**config.mk**
```make
export PLATFORM = ihp-sg13g2
export DESIGN_NAME = pmod_als_emu
export DESIGN_NICKNAME = d
export VERILOG_FILES = /design/src/rtl/pmod_als_pkg.sv /design/src/rtl/pmod_als_emu_sync.sv /design/src/rtl/pmod_als_emu.sv
export SDC_FILE = /design/constraint.sdc
export NUM_CORES = 1
export LEC_CHECK = 0
export BUFFER_PORTS_ARGS = -buffer_cell sg13g2_buf_2
export CORE_ASPECT_RATIO = 1.75
export CORE_MARGIN = 20
export CORE_UTILIZATION = 25
export DETAILED_ROUTE_END_ITERATION = 16
export HOLD_SLACK_MARGIN = 0.1
export PLACE_DENSITY = 0.5
export SYNTH_ARGS = -nofsm -noshare
export SYNTH_HDL_FRONTEND = slang
export SYNTH_SLANG_ARGS = --single-unit
export TNS_END_PERCENT = 10
```
**constraint.sdc**
```tcl
create_clock -name clk_i -period 1.1 [get_ports clk_i]
set_input_delay 0.22 -clock clk_i [delete_from_list [all_inputs] [get_ports clk_i]]
set_output_delay 0.22 -clock clk_i [all_outputs]
set_load 0.05 [all_outputs]
```
**src/rtl/pmod_als_pkg.sv**
```systemverilog
// Shared constants and FSM encodings for the PMOD ALS emulator and its reader benches.
// Frame layout: leading zeros, data bits MSB first, trailing zeros.
package pmod_als_pkg;

    localparam int DEF_LEAD_ZEROS = 4;
    localparam int DEF_DATA_W     = 8;
    localparam int DEF_FRAME_LEN  = 16;

    localparam logic [1:0] ST_IDLE  = 2'd0;
    localparam logic [1:0] ST_LEAD  = 2'd1;
    localparam logic [1:0] ST_DATA  = 2'd2;
    localparam logic [1:0] ST_TRAIL = 2'd3;

    // Frame phase implied by a bit position within an active frame.
    function automatic logic [1:0] pos_state(input int pos, input int lead, input int dw);
        if (pos < lead) begin
            return ST_LEAD;
        end else if (pos < lead + dw) begin
            return ST_DATA;
        end else begin
            return ST_TRAIL;
        end
    endfunction

endpackage

```
**src/rtl/pmod_als_emu_sync.sv**
```systemverilog
// Two-flop synchroniser for an asynchronous input plus a third flop for edge detection.
// rise_o/fall_o are single-cycle pulses in the clk_i domain.
module sync_edge_det #(
    parameter logic RST_LEVEL = 1'b1
) (
    input  logic clk_i,
    input  logic rst_n_i,
    input  logic async_i,
    output logic rise_o,
    output logic fall_o
);

    logic meta_q;
    logic sync_q;
    logic prev_q;

    // Flops reset to the line's idle level so reset never fabricates an edge.
    always_ff @(posedge clk_i or negedge rst_n_i) begin
        if (!rst_n_i) begin
            meta_q <= RST_LEVEL;
            sync_q <= RST_LEVEL;
            prev_q <= RST_LEVEL;
        end else begin
            meta_q <= async_i;
            sync_q <= meta_q;
            prev_q <= sync_q;
        end
    end

    assign rise_o = sync_q & ~prev_q;
    assign fall_o = ~sync_q & prev_q;

endmodule

```
**src/rtl/pmod_als_emu.sv**
```systemverilog
// SPI responder emulating the PMOD ALS ADC frame: zeros, held light value MSB first, zeros.
// CS/SCK are synchronised into clk_i, which must run at least 4x the SCK frequency.
module pmod_als_emu
    import pmod_als_pkg::*;
#(
    parameter int               LEAD_ZEROS = DEF_LEAD_ZEROS,
    parameter int               DATA_W     = DEF_DATA_W,
    parameter int               FRAME_LEN  = DEF_FRAME_LEN,
    parameter logic [DATA_W-1:0] RESET_VAL = '0
) (
    input  logic              clk_i,
    input  logic              rst_n_i,
    input  logic [DATA_W-1:0] data_i,
    input  logic              data_we_i,
    input  logic              cs_i,
    input  logic              sck_i,
    output logic              sdo_o,
    output logic              sdo_oe_o,
    output logic              busy_o,
    output logic              frame_done_o,
    output logic              frame_abort_o
);

    localparam int POS_W    = $clog2(FRAME_LEN);
    localparam int IDX_W    = (DATA_W > 1) ? $clog2(DATA_W) : 1;
    localparam int DATA_END = LEAD_ZEROS + DATA_W;

    localparam logic [POS_W-1:0] POS_MAX      = POS_W'(FRAME_LEN - 1);
    localparam logic [POS_W-1:0] POS_DATA_END = POS_W'(DATA_END);

    logic cs_rise;
    logic cs_fall;
    logic sck_fall;
    logic sck_rise_unused;

    sync_edge_det #(.RST_LEVEL(1'b1)) u_cs_sync (
        .clk_i   (clk_i),
        .rst_n_i (rst_n_i),
        .async_i (cs_i),
        .rise_o  (cs_rise),
        .fall_o  (cs_fall)
    );

    sync_edge_det #(.RST_LEVEL(1'b1)) u_sck_sync (
        .clk_i   (clk_i),
        .rst_n_i (rst_n_i),
        .async_i (sck_i),
        .rise_o  (sck_rise_unused),
        .fall_o  (sck_fall)
    );

    logic [1:0]        state_q, state_d;
    logic [POS_W-1:0]  pos_q, pos_d;
    logic [DATA_W-1:0] held_q, held_d;
    logic [DATA_W-1:0] snap_q, snap_d;
    logic              sdo_q, sdo_d;
    logic              done_q, done_d;
    logic              abort_q, abort_d;
    logic [IDX_W-1:0]  bit_idx;

    always_comb begin
        held_d  = data_we_i ? data_i : held_q;
        snap_d  = snap_q;
        pos_d   = pos_q;
        state_d = state_q;
        sdo_d   = 1'b0;
        done_d  = 1'b0;
        abort_d = 1'b0;
        bit_idx = '0;

        if (cs_fall) begin
            // held_d already carries a same-cycle write, so the write wins.
            state_d = ST_LEAD;
            pos_d   = '0;
            snap_d  = held_d;
        end else if (cs_rise) begin
            if (state_q != ST_IDLE) begin
                if (pos_q >= POS_DATA_END) begin
                    done_d = 1'b1;
                end else begin
                    abort_d = 1'b1;
                end
            end
            state_d = ST_IDLE;
        end else if (state_q != ST_IDLE) begin
            if (sck_fall && (pos_q != POS_MAX)) begin
                pos_d = pos_q + POS_W'(1);
            end
            state_d = pos_state(int'(pos_d), LEAD_ZEROS, DATA_W);
            bit_idx = IDX_W'(DATA_END - 1 - int'(pos_d));
            if (state_d == ST_DATA) begin
                sdo_d = snap_q[bit_idx];
            end
        end
    end

    always_ff @(posedge clk_i or negedge rst_n_i) begin
        if (!rst_n_i) begin
            state_q <= ST_IDLE;
            pos_q   <= '0;
            held_q  <= RESET_VAL;
            snap_q  <= '0;
            sdo_q   <= 1'b0;
            done_q  <= 1'b0;
            abort_q <= 1'b0;
        end else begin
            state_q <= state_d;
            pos_q   <= pos_d;
            held_q  <= held_d;
            snap_q  <= snap_d;
            sdo_q   <= sdo_d;
            done_q  <= done_d;
            abort_q <= abort_d;
        end
    end

    assign sdo_o         = sdo_q;
    assign busy_o        = (state_q != ST_IDLE);
    assign sdo_oe_o      = busy_o;
    assign frame_done_o  = done_q;
    assign frame_abort_o = abort_q;

endmodule
```
Word-level counts from Yosys, hierarchy flattened
Cells that the tools add are included.

$add $sub $neg: 2. $lt $le $gt $ge: 4. Equal/unequal tests: 3. Multiplexer cells: 30. Bitwise logic cells: 6. Reductions and logical operators: 5.

Operators with widths (number): $mux 4 (7); $mux 1 (14); $mux 2 (7); $mux 8 (1); $add 4x1->4 const B (1); $ge 4x4->1 const B (1); $lt 3x4->1 const B (1); $lt 4x3->1 const B (1); $lt 4x4->1 const B (1); $ne 4x4->1 const B (1); $reduce_bool 2->1 (2); $and 1x1->1 (3); $bmux 1 s3 (1); $not 1->1 (3); $reduce_bool 3->1 (1); $sub 2x3->3 const A (1); $eq 2x2->1 const B (1); $ne 2x1->1 const B (1); $reduce_and 2->1 (1); $logic_and 1x1->1 (1).

Flip-flop bits (word level): 31. Input bits: 13. Output and inout port bits: 5. Logic and storage cells: 63.

Depth between registers and ports, before layout
Gate-level depths: netlist of the first run.

Depth in word-level cells: 18. Gate-level depth with buffers: 7. Mapped depth without buffers: 5.

Modules after synthesis
A second synthesis of the first run with hierarchy kept.

Cell total of the unflattened synthesis: 112. Area, all modules: 2436.7 um^2.

By module, submodules not included: pmod_als_emu (times used 1, cells an instance 100, area an instance 2095.6 um^2, seq. area each 1224.7 um^2); sync_edge_det (times used 2, cells an instance 6, area an instance 170.6 um^2, seq. area each 147.0 um^2).

Worst setup path before layout of the first run
No wires, ideal clock.

Path type: reg-to-reg. Start: register pos_q[0]. End: register sdo_q (netlist: sdo_o). Setup time: 0.124 ns. Data arrival time: 0.981 ns. Data required time: 0.976 ns. Setup slack: -0.005 ns. Stages on the path, launching flop included: 8. Buffers on the path: 2. Period minus slack after synthesis: 1.105 ns. Path through: dfrbpq_1 > buf_8 > nand3b_1 > buf_4 > and2_2 > nor4_1 > nor4_1 > or4_1.

Word-level cells in the longest chain between the ends: 17. Elaborated cells on any way between the ends: 22. Classes of those cells: add/sub (2); order compare (2); eq/ne (2); mux (15); reduce/logical (1).

Ends and longest elaborated chain: start: declaration (RTL line pmod_als_emu.sv:53) `logic [POS_W-1:0] pos_q, pos_d;`; start signal: assignment (RTL line pmod_als_emu.sv:108) `pos_q <= pos_d;`; parallel branches: the longest is 2 deep, another holds $add 4x1->4; $mux 4 (*) (RTL line pmod_als_emu.sv:86) `if (sck_fall && (pos_q != POS_MAX)) begin`; $mux 4 (*) (RTL line pmod_als_emu.sv:85) `end else if (state_q != ST_IDLE) begin`; $mux 4 (*) (RTL line pmod_als_emu.sv:76) `end else if (cs_rise) begin`; $mux 4 (*) (RTL line pmod_als_emu.sv:71) `if (cs_fall) begin`; $lt 4x4->1 (RTL line pmod_als_pkg.sv:18) `end else if (pos < lead + dw) begin`; $mux 1 (RTL line pmod_als_pkg.sv:18); $mux 2 (RTL line pmod_als_pkg.sv:16) `if (pos < lead) begin`; $mux 2 (RTL line pmod_als_emu.sv:85); $mux 2 (RTL line pmod_als_emu.sv:76); $mux 2 (RTL line pmod_als_emu.sv:71); $eq 2x2->1 (RTL line pmod_als_emu.sv:91) `if (state_d == ST_DATA) begin`; $mux 1 (*) (RTL line pmod_als_emu.sv:91); $mux 1 (*) (RTL line pmod_als_emu.sv:85); $mux 1 (*) (RTL line pmod_als_emu.sv:76); $mux 1 (*) (RTL line pmod_als_emu.sv:71); named net sdo_d (RTL line pmod_als_emu.sv:56) `logic sdo_q, sdo_d;`; end signal: assignment (RTL line pmod_als_emu.sv:111) `sdo_q <= sdo_d;`; end: declaration (RTL line pmod_als_emu.sv:56).

Mark *: on every way through the listed nets, which the timed path passes. The select of a mux whose other input is x is not followed. A chain may end at the register's enable or synchronous reset.

Final worst setup path of the first run
Start: register u_sck_sync.prev_q. End: register sdo_q (netlist: sdo_o).

Word-level cells in the longest chain between the ends: 17. Elaborated cells on any way between the ends: 21. Classes of those cells: add/sub (1); order compare (2); eq/ne (1); mux (15); bitwise (1); reduce/logical (1).

Ends and longest elaborated chain: start: declaration (RTL line pmod_als_emu_sync.sv:15) `logic prev_q;`; start signal: assignment (RTL line pmod_als_emu_sync.sv:26) `prev_q <= sync_q;`; $and 1x1->1 (*) (RTL line pmod_als_emu_sync.sv:31) `assign fall_o = ~sync_q & prev_q;`; $logic_and 1x1->1 (*) (RTL line pmod_als_emu.sv:86); $mux 4 (*) (RTL line pmod_als_emu.sv:86); $mux 4 (*) (RTL line pmod_als_emu.sv:85); $mux 4 (*) (RTL line pmod_als_emu.sv:76); $mux 4 (*) (RTL line pmod_als_emu.sv:71); $lt 4x4->1 (RTL line pmod_als_pkg.sv:18); $mux 1 (RTL line pmod_als_pkg.sv:18); [2 not listed]; $mux 2 (RTL line pmod_als_emu.sv:76); $mux 2 (RTL line pmod_als_emu.sv:71); $eq 2x2->1 (RTL line pmod_als_emu.sv:91); $mux 1 (*) (RTL line pmod_als_emu.sv:91); $mux 1 (*) (RTL line pmod_als_emu.sv:85); $mux 1 (*) (RTL line pmod_als_emu.sv:76); $mux 1 (*) (RTL line pmod_als_emu.sv:71); named net sdo_d (RTL line pmod_als_emu.sv:56).

The timed path passes the listed nets; every way through them passes the cells marked *. The select of a mux whose other input is x is not followed.

==> impl_metrics.toml, run 1 <==
[grt]
overflow = 0
grt_pass1_wl_mm = 7.30
antenna_found_initial = 0
grt_max_degree = 9
grt_use_total_pct = 3.43
grt_pass1_vias = 1160

[pwr]
power_density_nw_per_um2 = 792
p_leak_nw = 455
vdd_drop_max_v = 0.00368

[timing]
worst_slew_pin_slew_ns = 0.245
grt_setup_unrepaired = "true"
fin_crit_sh_pct = 103
timing.slew.headroom_pct = 90.2
slew_violations = 0
setup_viol = 1
skew_ns = 0.00431
period_minus_slack_ns = 1.13
holdWs_ns = 0.197
drv_fanout = 0
final_hold_viol_count = 0
fin_ws_ns = -0.0276
max_freq_ghz = 0.887
setup-tns-final_ns = -0.0276

[worst_setup_path]
path_class = "flop to flop"
cp.required_ns = 1.21
crit_fanout = 7
crit_path_end_kind = "flop"
critical_path_arrival_ns = 1.23
cp-start-kind = "flop"

[logic_synthesis]
synthesis.instances = 140
netlist.top_cell.by_area = "dfrbpq_1"
ys_seq_elements = 31
synth_cell_types = 25
yosysTopAreaCellShare_pct = 57.1
ys_seq_area_share_pct = 57.1
ys.warnings.count = 1
syn_nets = 153
netlist_area_um2 = 2660
synth.area.top_cells = "dfrbpq_1, mux2_1, a21oi_1, nor4_1, nor3_1"
avgSynthCellArea_um2 = 19.0

[hold_path]
hold_path_class = "flop to flop"

[die]
rows = 35
io_pins = 18
core_um2 = 10300
die_w_um = 118
taps = 0
start_util_pct = 25.9
die_area_um2 = 20800
die_h_um = 177

[clock_network]
cts_sinks = 31
root_buffer = "buf_4"
cts_made_buffers = 9
clock_latency_ns = 0.22
htreeDepth = 3
clk_pin_slew_ns = 0.04
cts_tree = "built"
cts_buffer_depth = 2

[status]
violations = "setup timing"
status = "finished with violations"

[layout]
drive_above_1_share_pct = 23.4
finalNetCount = 202
utilization_pct = 30.9
design_area_um2 = 3180
syn_to_final_growth_pct = 19.6
antenna_cells = 0

[place]
place.gp.congestion = 0.470
dp_slack_ns = -0.0146
place_area_um2 = 2930
io_buffers = 17
hpwl_mm = 3.65

[route]
routed_wl_mm = 4.73
antenna_left = 0
drt_iter0_drc = 54
wl_per_cell_um = 25.2
dr.pass1.iters = 4
via_per_inst = 6.06
vias = 1140
drc = 0

[job]
maxCapViolations = 0
[registers in the layout, indices dropped and copies added, names as in the netlist]
signal / flops
held_q: 8
snap_q: 8
pos_q: 4
state_q: 2
frame_abort_o: 1
frame_done_o: 1
sdo_o: 1
u_cs_sync.meta_q: 1
u_cs_sync.prev_q: 1
u_cs_sync.sync_q: 1
u_sck_sync.meta_q: 1
u_sck_sync.prev_q: 1
u_sck_sync.sync_q: 1
[timing repair]
item                       CTS  global route
pin swaps                    5             6
setup endpoints to repair    1             5
hold buffers                 2             0
hold endpoints to repair     2             0
resized for setup            2            10
setup buffers                1             1
[cell type report]
cell class | count | area (um^2)
Multi-Input combinational cell | 91 | 1060
Timing Repair Buffer | 47 | 408
Sequential cell | 31 | 1520
Clock buffer | 9 | 131
Fill cell | 698 | 7110
Inverter | 9 | 54.4
Clock inverter | 1 | 5.44
[metrics by stage]
step | instances | power [mW]
3_5_place_dp | 174 | 1.96
3_3_place_gp | 174 | 1.96
5_1_grt | 188 | 2.63
6_report | 188 | 2.52
2_1_floorplan | 140 | 1.87
4_1_cts | 187 | 2.53
[critical path, stage by stage, from the launching register on]
cell	delay, ns
dfrbpq_2	0.19
nand3b_1	0.16
buf_2	0.15
nor3_2	0.07
o21ai_1	0.12
nor4_1	0.19
or4_1	0.14
[power breakdown]
group          switching, mW  internal [mW]
sequential            0.0344           1.64
clock                  0.252          0.301
combinational          0.158          0.137
[cell usage after synthesis]
| library cell | n |
|---|---|
| or2_1 | 3 |
| buf_1 | 5 |
| inv_2 | 1 |
| nor2b_2 | 1 |
| nand3b_1 | 1 |
| o21ai_1 | 8 |
| nand2_1 | 8 |
| dfrbpq_1 | 31 |
| xnor2_1 | 1 |
| nand3_1 | 1 |
| buf_4 | 2 |
| inv_1 | 8 |
| nand2b_1 | 5 |
| or4_1 | 2 |
| nor4_1 | 8 |
| mux2_1 | 14 |
| nor2_1 | 8 |
| buf_8 | 2 |
| a21oi_1 | 11 |
| nor3_1 | 9 |
| and2_1 | 3 |
| xor2_1 | 1 |
| nor2b_1 | 4 |
| a221oi_1 | 2 |
| and2_2 | 1 |
[cells in the final DEF (no fill, tap or decap), types with 2 or more instances in the layout]
cell           instances
buf_1                 26
mux2_1                14
dlygate4sd3_1          2
nand2_1                8
a21oi_1               10
inv_1                  9
or2_1                  3
and2_1                 2
nand2b_1               5
and2_2                 2
a221oi_1               2
dfrbpq_2               3
nor2b_1                4
o21ai_1                8
buf_2                 18
nor3_2                 2
nor4_1                 3
nor2_1                 7
buf_4                  9
nor3_1                 7
or4_1                  2
dfrbpq_1              28
nor4_2                 5
[logic make-up after synthesis]
group	synth area share (%)
and+or+nand+nor	18.6
DFF	57.1
AOI/OAI and AO/OA	7.57
buffers and inverters	6.13
muxes	9.54
xor gates and xnor gates	1.09
[path summary, 6_finish.rpt]
kind	startpoint	end	slack (ns)	depth (start not counted)
worst max-delay path	u_sck_sync.prev_q$_DFF_PN1_	sdo_o$_DFF_PN0_	-0.03	6
worst min-delay path	u_cs_sync.meta_q$_DFF_PN1_	u_cs_sync.sync_q$_DFF_PN1_	0.20	0
worst max register to register	u_sck_sync.prev_q$_DFF_PN1_	sdo_o$_DFF_PN0_	-0.03	6
worst min register to register	u_cs_sync.meta_q$_DFF_PN1_	u_cs_sync.sync_q$_DFF_PN1_	0.20	0
max in group asynchronous	rst_n_i	held_q[5]$_DFF_PN0_	0.57	2
min in group asynchronous	rst_n_i	pos_q[2]$_DFFE_PN0P_	0.26	1
[routing by layer]
layer   share of wire, %  vias up  track usage [%]  wire, um
Metal1                 -      608                -         -
Metal3                34       40             4.37      1610
Metal4               8.2        0                0       389
Metal5                 0        -                0         0
Metal2                58      492             10.1      2730
No activity file was read; power rests on OpenSTA's default activity.
==> inputs of run 2 (changes only) <==
Settings changed: ABC_AREA set to 1, PLACE_DENSITY 0.5 to 0.51, SLEW_MARGIN set to 30.
==> run 2 against run 1 <==
The flow now finishes without violations. Synthesized area fell by 6.6%. Clock-buffer cell count did not move. Largest power group unchanged. Die area fell by 4.8%.
==> impl_metrics.toml, run 2 <==
[status]
status = "finished, final reports clean"

[timing]
timing.slew.headroom_pct = 90.6
max_freq_ghz = 1.01
skew_ns = 0.00241
drv_fanout = 0
fin_crit_sh_pct = 90.3
fin_ws_ns = 0.106
setup-tns-final_ns = 0
slew_violations = 0
setup_viol = 0
worst_slew_pin_slew_ns = 0.235
period_minus_slack_ns = 0.994
final_hold_viol_count = 0
grt_setup_unrepaired = "false"

[die]
die_h_um = 172
die_area_um2 = 19800
start_util_pct = 25.8
io_pins = 18
die_w_um = 115
core_um2 = 9620
taps = 0
rows = 34

[logic_synthesis]
synth-main-ff-cell = "dfrbpq_1"
yosysMostFrequentCell = "dfrbpq_1"
syn_nets = 153
netlist_area_um2 = 2490
synth_cell_types = 19
yosysTopAreaCellShare_pct = 61.1
ys_seq_elements = 31
synth.area.top_cells = "dfrbpq_1, nand2_1, mux2_1, nand3_1, inv_1"
ys.warnings.count = 1
avgSynthCellArea_um2 = 17.8
synthTopCellsByCount = "dfrbpq_1, inv_1, nand2_1, nand3_1, o21ai_1"
netlist.top_cell.by_area = "dfrbpq_1"
synthesis.instances = 140
ys_seq_area_share_pct = 61.1

[route]
top_layer_used = "Metal4"
via_per_inst = 5.47
dr_wl_metal4_um = 76
vias = 963
metal3_length_mm = 1.41
drc = 0
routed_wl_mm = 3.85
antenna_left = 0
drt-metal2-wl_mm = 2.36
wl_per_cell_um = 21.9
drt_iter0_drc = 34
dr.pass1.iters = 4

[grt]
overflow = 0
grt_max_degree = 9
grt_use_total_pct = 3.08
antenna_found_initial = 0
grt_pass1_vias = 1017
grt_pass1_wl_mm = 6.22

[layout]
antenna_cells = 0
mostFrequentLayoutCells = "dfrbpq_1, inv_1, nand2_1"
final_common_cell = "dfrbpq_1"
finalNetCount = 190
reg_top3 = "held_q (8), snap_q (8), pos_q (4)"
design_area_um2 = 2880
fillers = 656
syn_to_final_growth_pct = 15.9
drive_above_1_share_pct = 26.1

[job]
maxCapViolations = 0

[worst_setup_path]
r2r_cells = 10
rrSetupSlack_ns = 0.11
crit_slowest_cell = "dfrbpq_2"
crit_top_cell = "nand2_2"
critical_path_arrival_ns = 1.10
r2r-end = "sdo_o$_DFF_PN0_"
cp.required_ns = 1.20
crit_fanout = 4
r2r_start = "u_sck_sync.sync_q$_DFF_PN1_"
path_class = "flop to flop"
critPathMaxStageDelay_ns = 0.20
crit_path_end_kind = "flop"
path_cells = "inv_1 > nor2_2 > nand4_1 > nand2_1 > nand2_2 > nand2_2 > nand2_2 > nor2b_2 > nand2_2 > nor2b_2"
cp-start-kind = "flop"

[clock_network]
root_buffer = "buf_4"
htreeDepth = 3
cts_tree = "built"
cts_buffer_depth = 2
cts_made_buffers = 9
cts_sinks = 31
clk_pin_slew_ns = 0.04
clock_latency_ns = 0.22

[pwr]
p_leak_nw = 432
power_density_nw_per_um2 = 853
vdd_drop_max_v = 0.00593

[place]
place.gp.congestion = 0.478
io_buffers = 17
hpwl_mm = 3.00
place_area_um2 = 2700
dp_slack_ns = 0.0896

[hold_path]
hold_start = "u_cs_sync.meta_q$_DFF_PN1_"
hold_path_class = "flop to flop"
holdPathStages = 0
holdPathEnd = "u_cs_sync.sync_q$_DFF_PN1_"
==> run 2: cell types whose count changed after synthesis, sizes merged, moves of 4 or more <==
| cell | delta |
|---|---|
| nand2 | +20 |
| inv | +17 |
| nand3 | +14 |
| a21oi | -11 |
| nor4 | -8 |
| buf | -6 |
| mux2 | -6 |
| nor3 | -6 |
| nand2b | -5 |
| o21ai | +4 |
==> run 2: how the worst max path moves through the flow <==
stage	cells after the start	endpoint	from	slack [ns]
2_1_floorplan	3	sdo_oe_o	state_q[0]$_DFFE_PN0P_	0.18
3_3_place_gp	9	sdo_o$_DFF_PN0_	pos_q[2]$_DFFE_PN0P_	0.10
3_5_place_dp	9	sdo_o$_DFF_PN0_	pos_q[2]$_DFFE_PN0P_	0.09
4_1_cts	9	sdo_o$_DFF_PN0_	pos_q[2]$_DFFE_PN0P_	0.07
5_1_grt	10	sdo_o$_DFF_PN0_	u_sck_sync.sync_q$_DFF_PN1_	0.01
6_report	10	sdo_o$_DFF_PN0_	u_sck_sync.sync_q$_DFF_PN1_	0.11
==> run 2: metal layers <==
metal	track usage [%]	vias to the layer above
Metal1	-	547
Metal2	8.79	402
Metal3	4.25	14
Metal4	0	0
Metal5	0	-
==> run 2: worst max-delay path: cells and delay by family, from the launching register on <==
family,cells,cell delay [ns]
buffers and inverters,1,0.04
AND/OR/NAND/NOR,9,0.65
flip-flops,1,0.20
==> run 2: stage by stage <==
step	hold slack [ns]	util (%)	total power, mW	std cells
after detailed placement	0.188	28.1	1.92	163
after CTS	0.191	29.8	2.49	175
after global routing	0.190	29.9	2.56	176
final	0.197	29.9	2.46	176
after global placement	0.187	28.1	1.92	163
after floorplan	0.184	-	1.84	140
==> run 2: what timing repair did <==
action | 4_1_cts | 5_1_grt
resized for setup | 0 | 2
hold buffers | 2 | 0
endpoints found under the hold margin | 2 | 0
setup buffers | 0 | 1
endpoints found under the setup margin | 0 | 1
==> run 2: layout make-up <==
class | instances | area [um^2] | area share, %
clock buffer | 9 | 131 | 4.53
clock inverter | 1 | 5.44 | 0.189
inverter | 26 | 151 | 5.23
multi-input combinational | 80 | 797 | 27.6
sequential | 31 | 1520 | 52.8
timing repair buffer | 29 | 278 | 9.63
==> run 2: where the power goes <==
part,internal (mW),switching [mW],total [mW]
Clock,0.301,0.254,0.555
Combinational,0.111,0.144,0.255
Sequential,1.63,0.0201,1.65
Total,2.04,0.418,2.46
==> run 2: cell families (layout without fill, tap and decap cells) <==
| kind of cell | count (synthesis) | after routing | synth area share (%) |
|---|---|---|---|
| mux | 8 | 8 | 5.84 |
| simple gates | 58 | 58 | 20.6 |
| buf+inv | 29 | 65 | 7.01 |
| compound gates | 14 | 14 | 5.47 |
| flops | 31 | 31 | 61.1 |
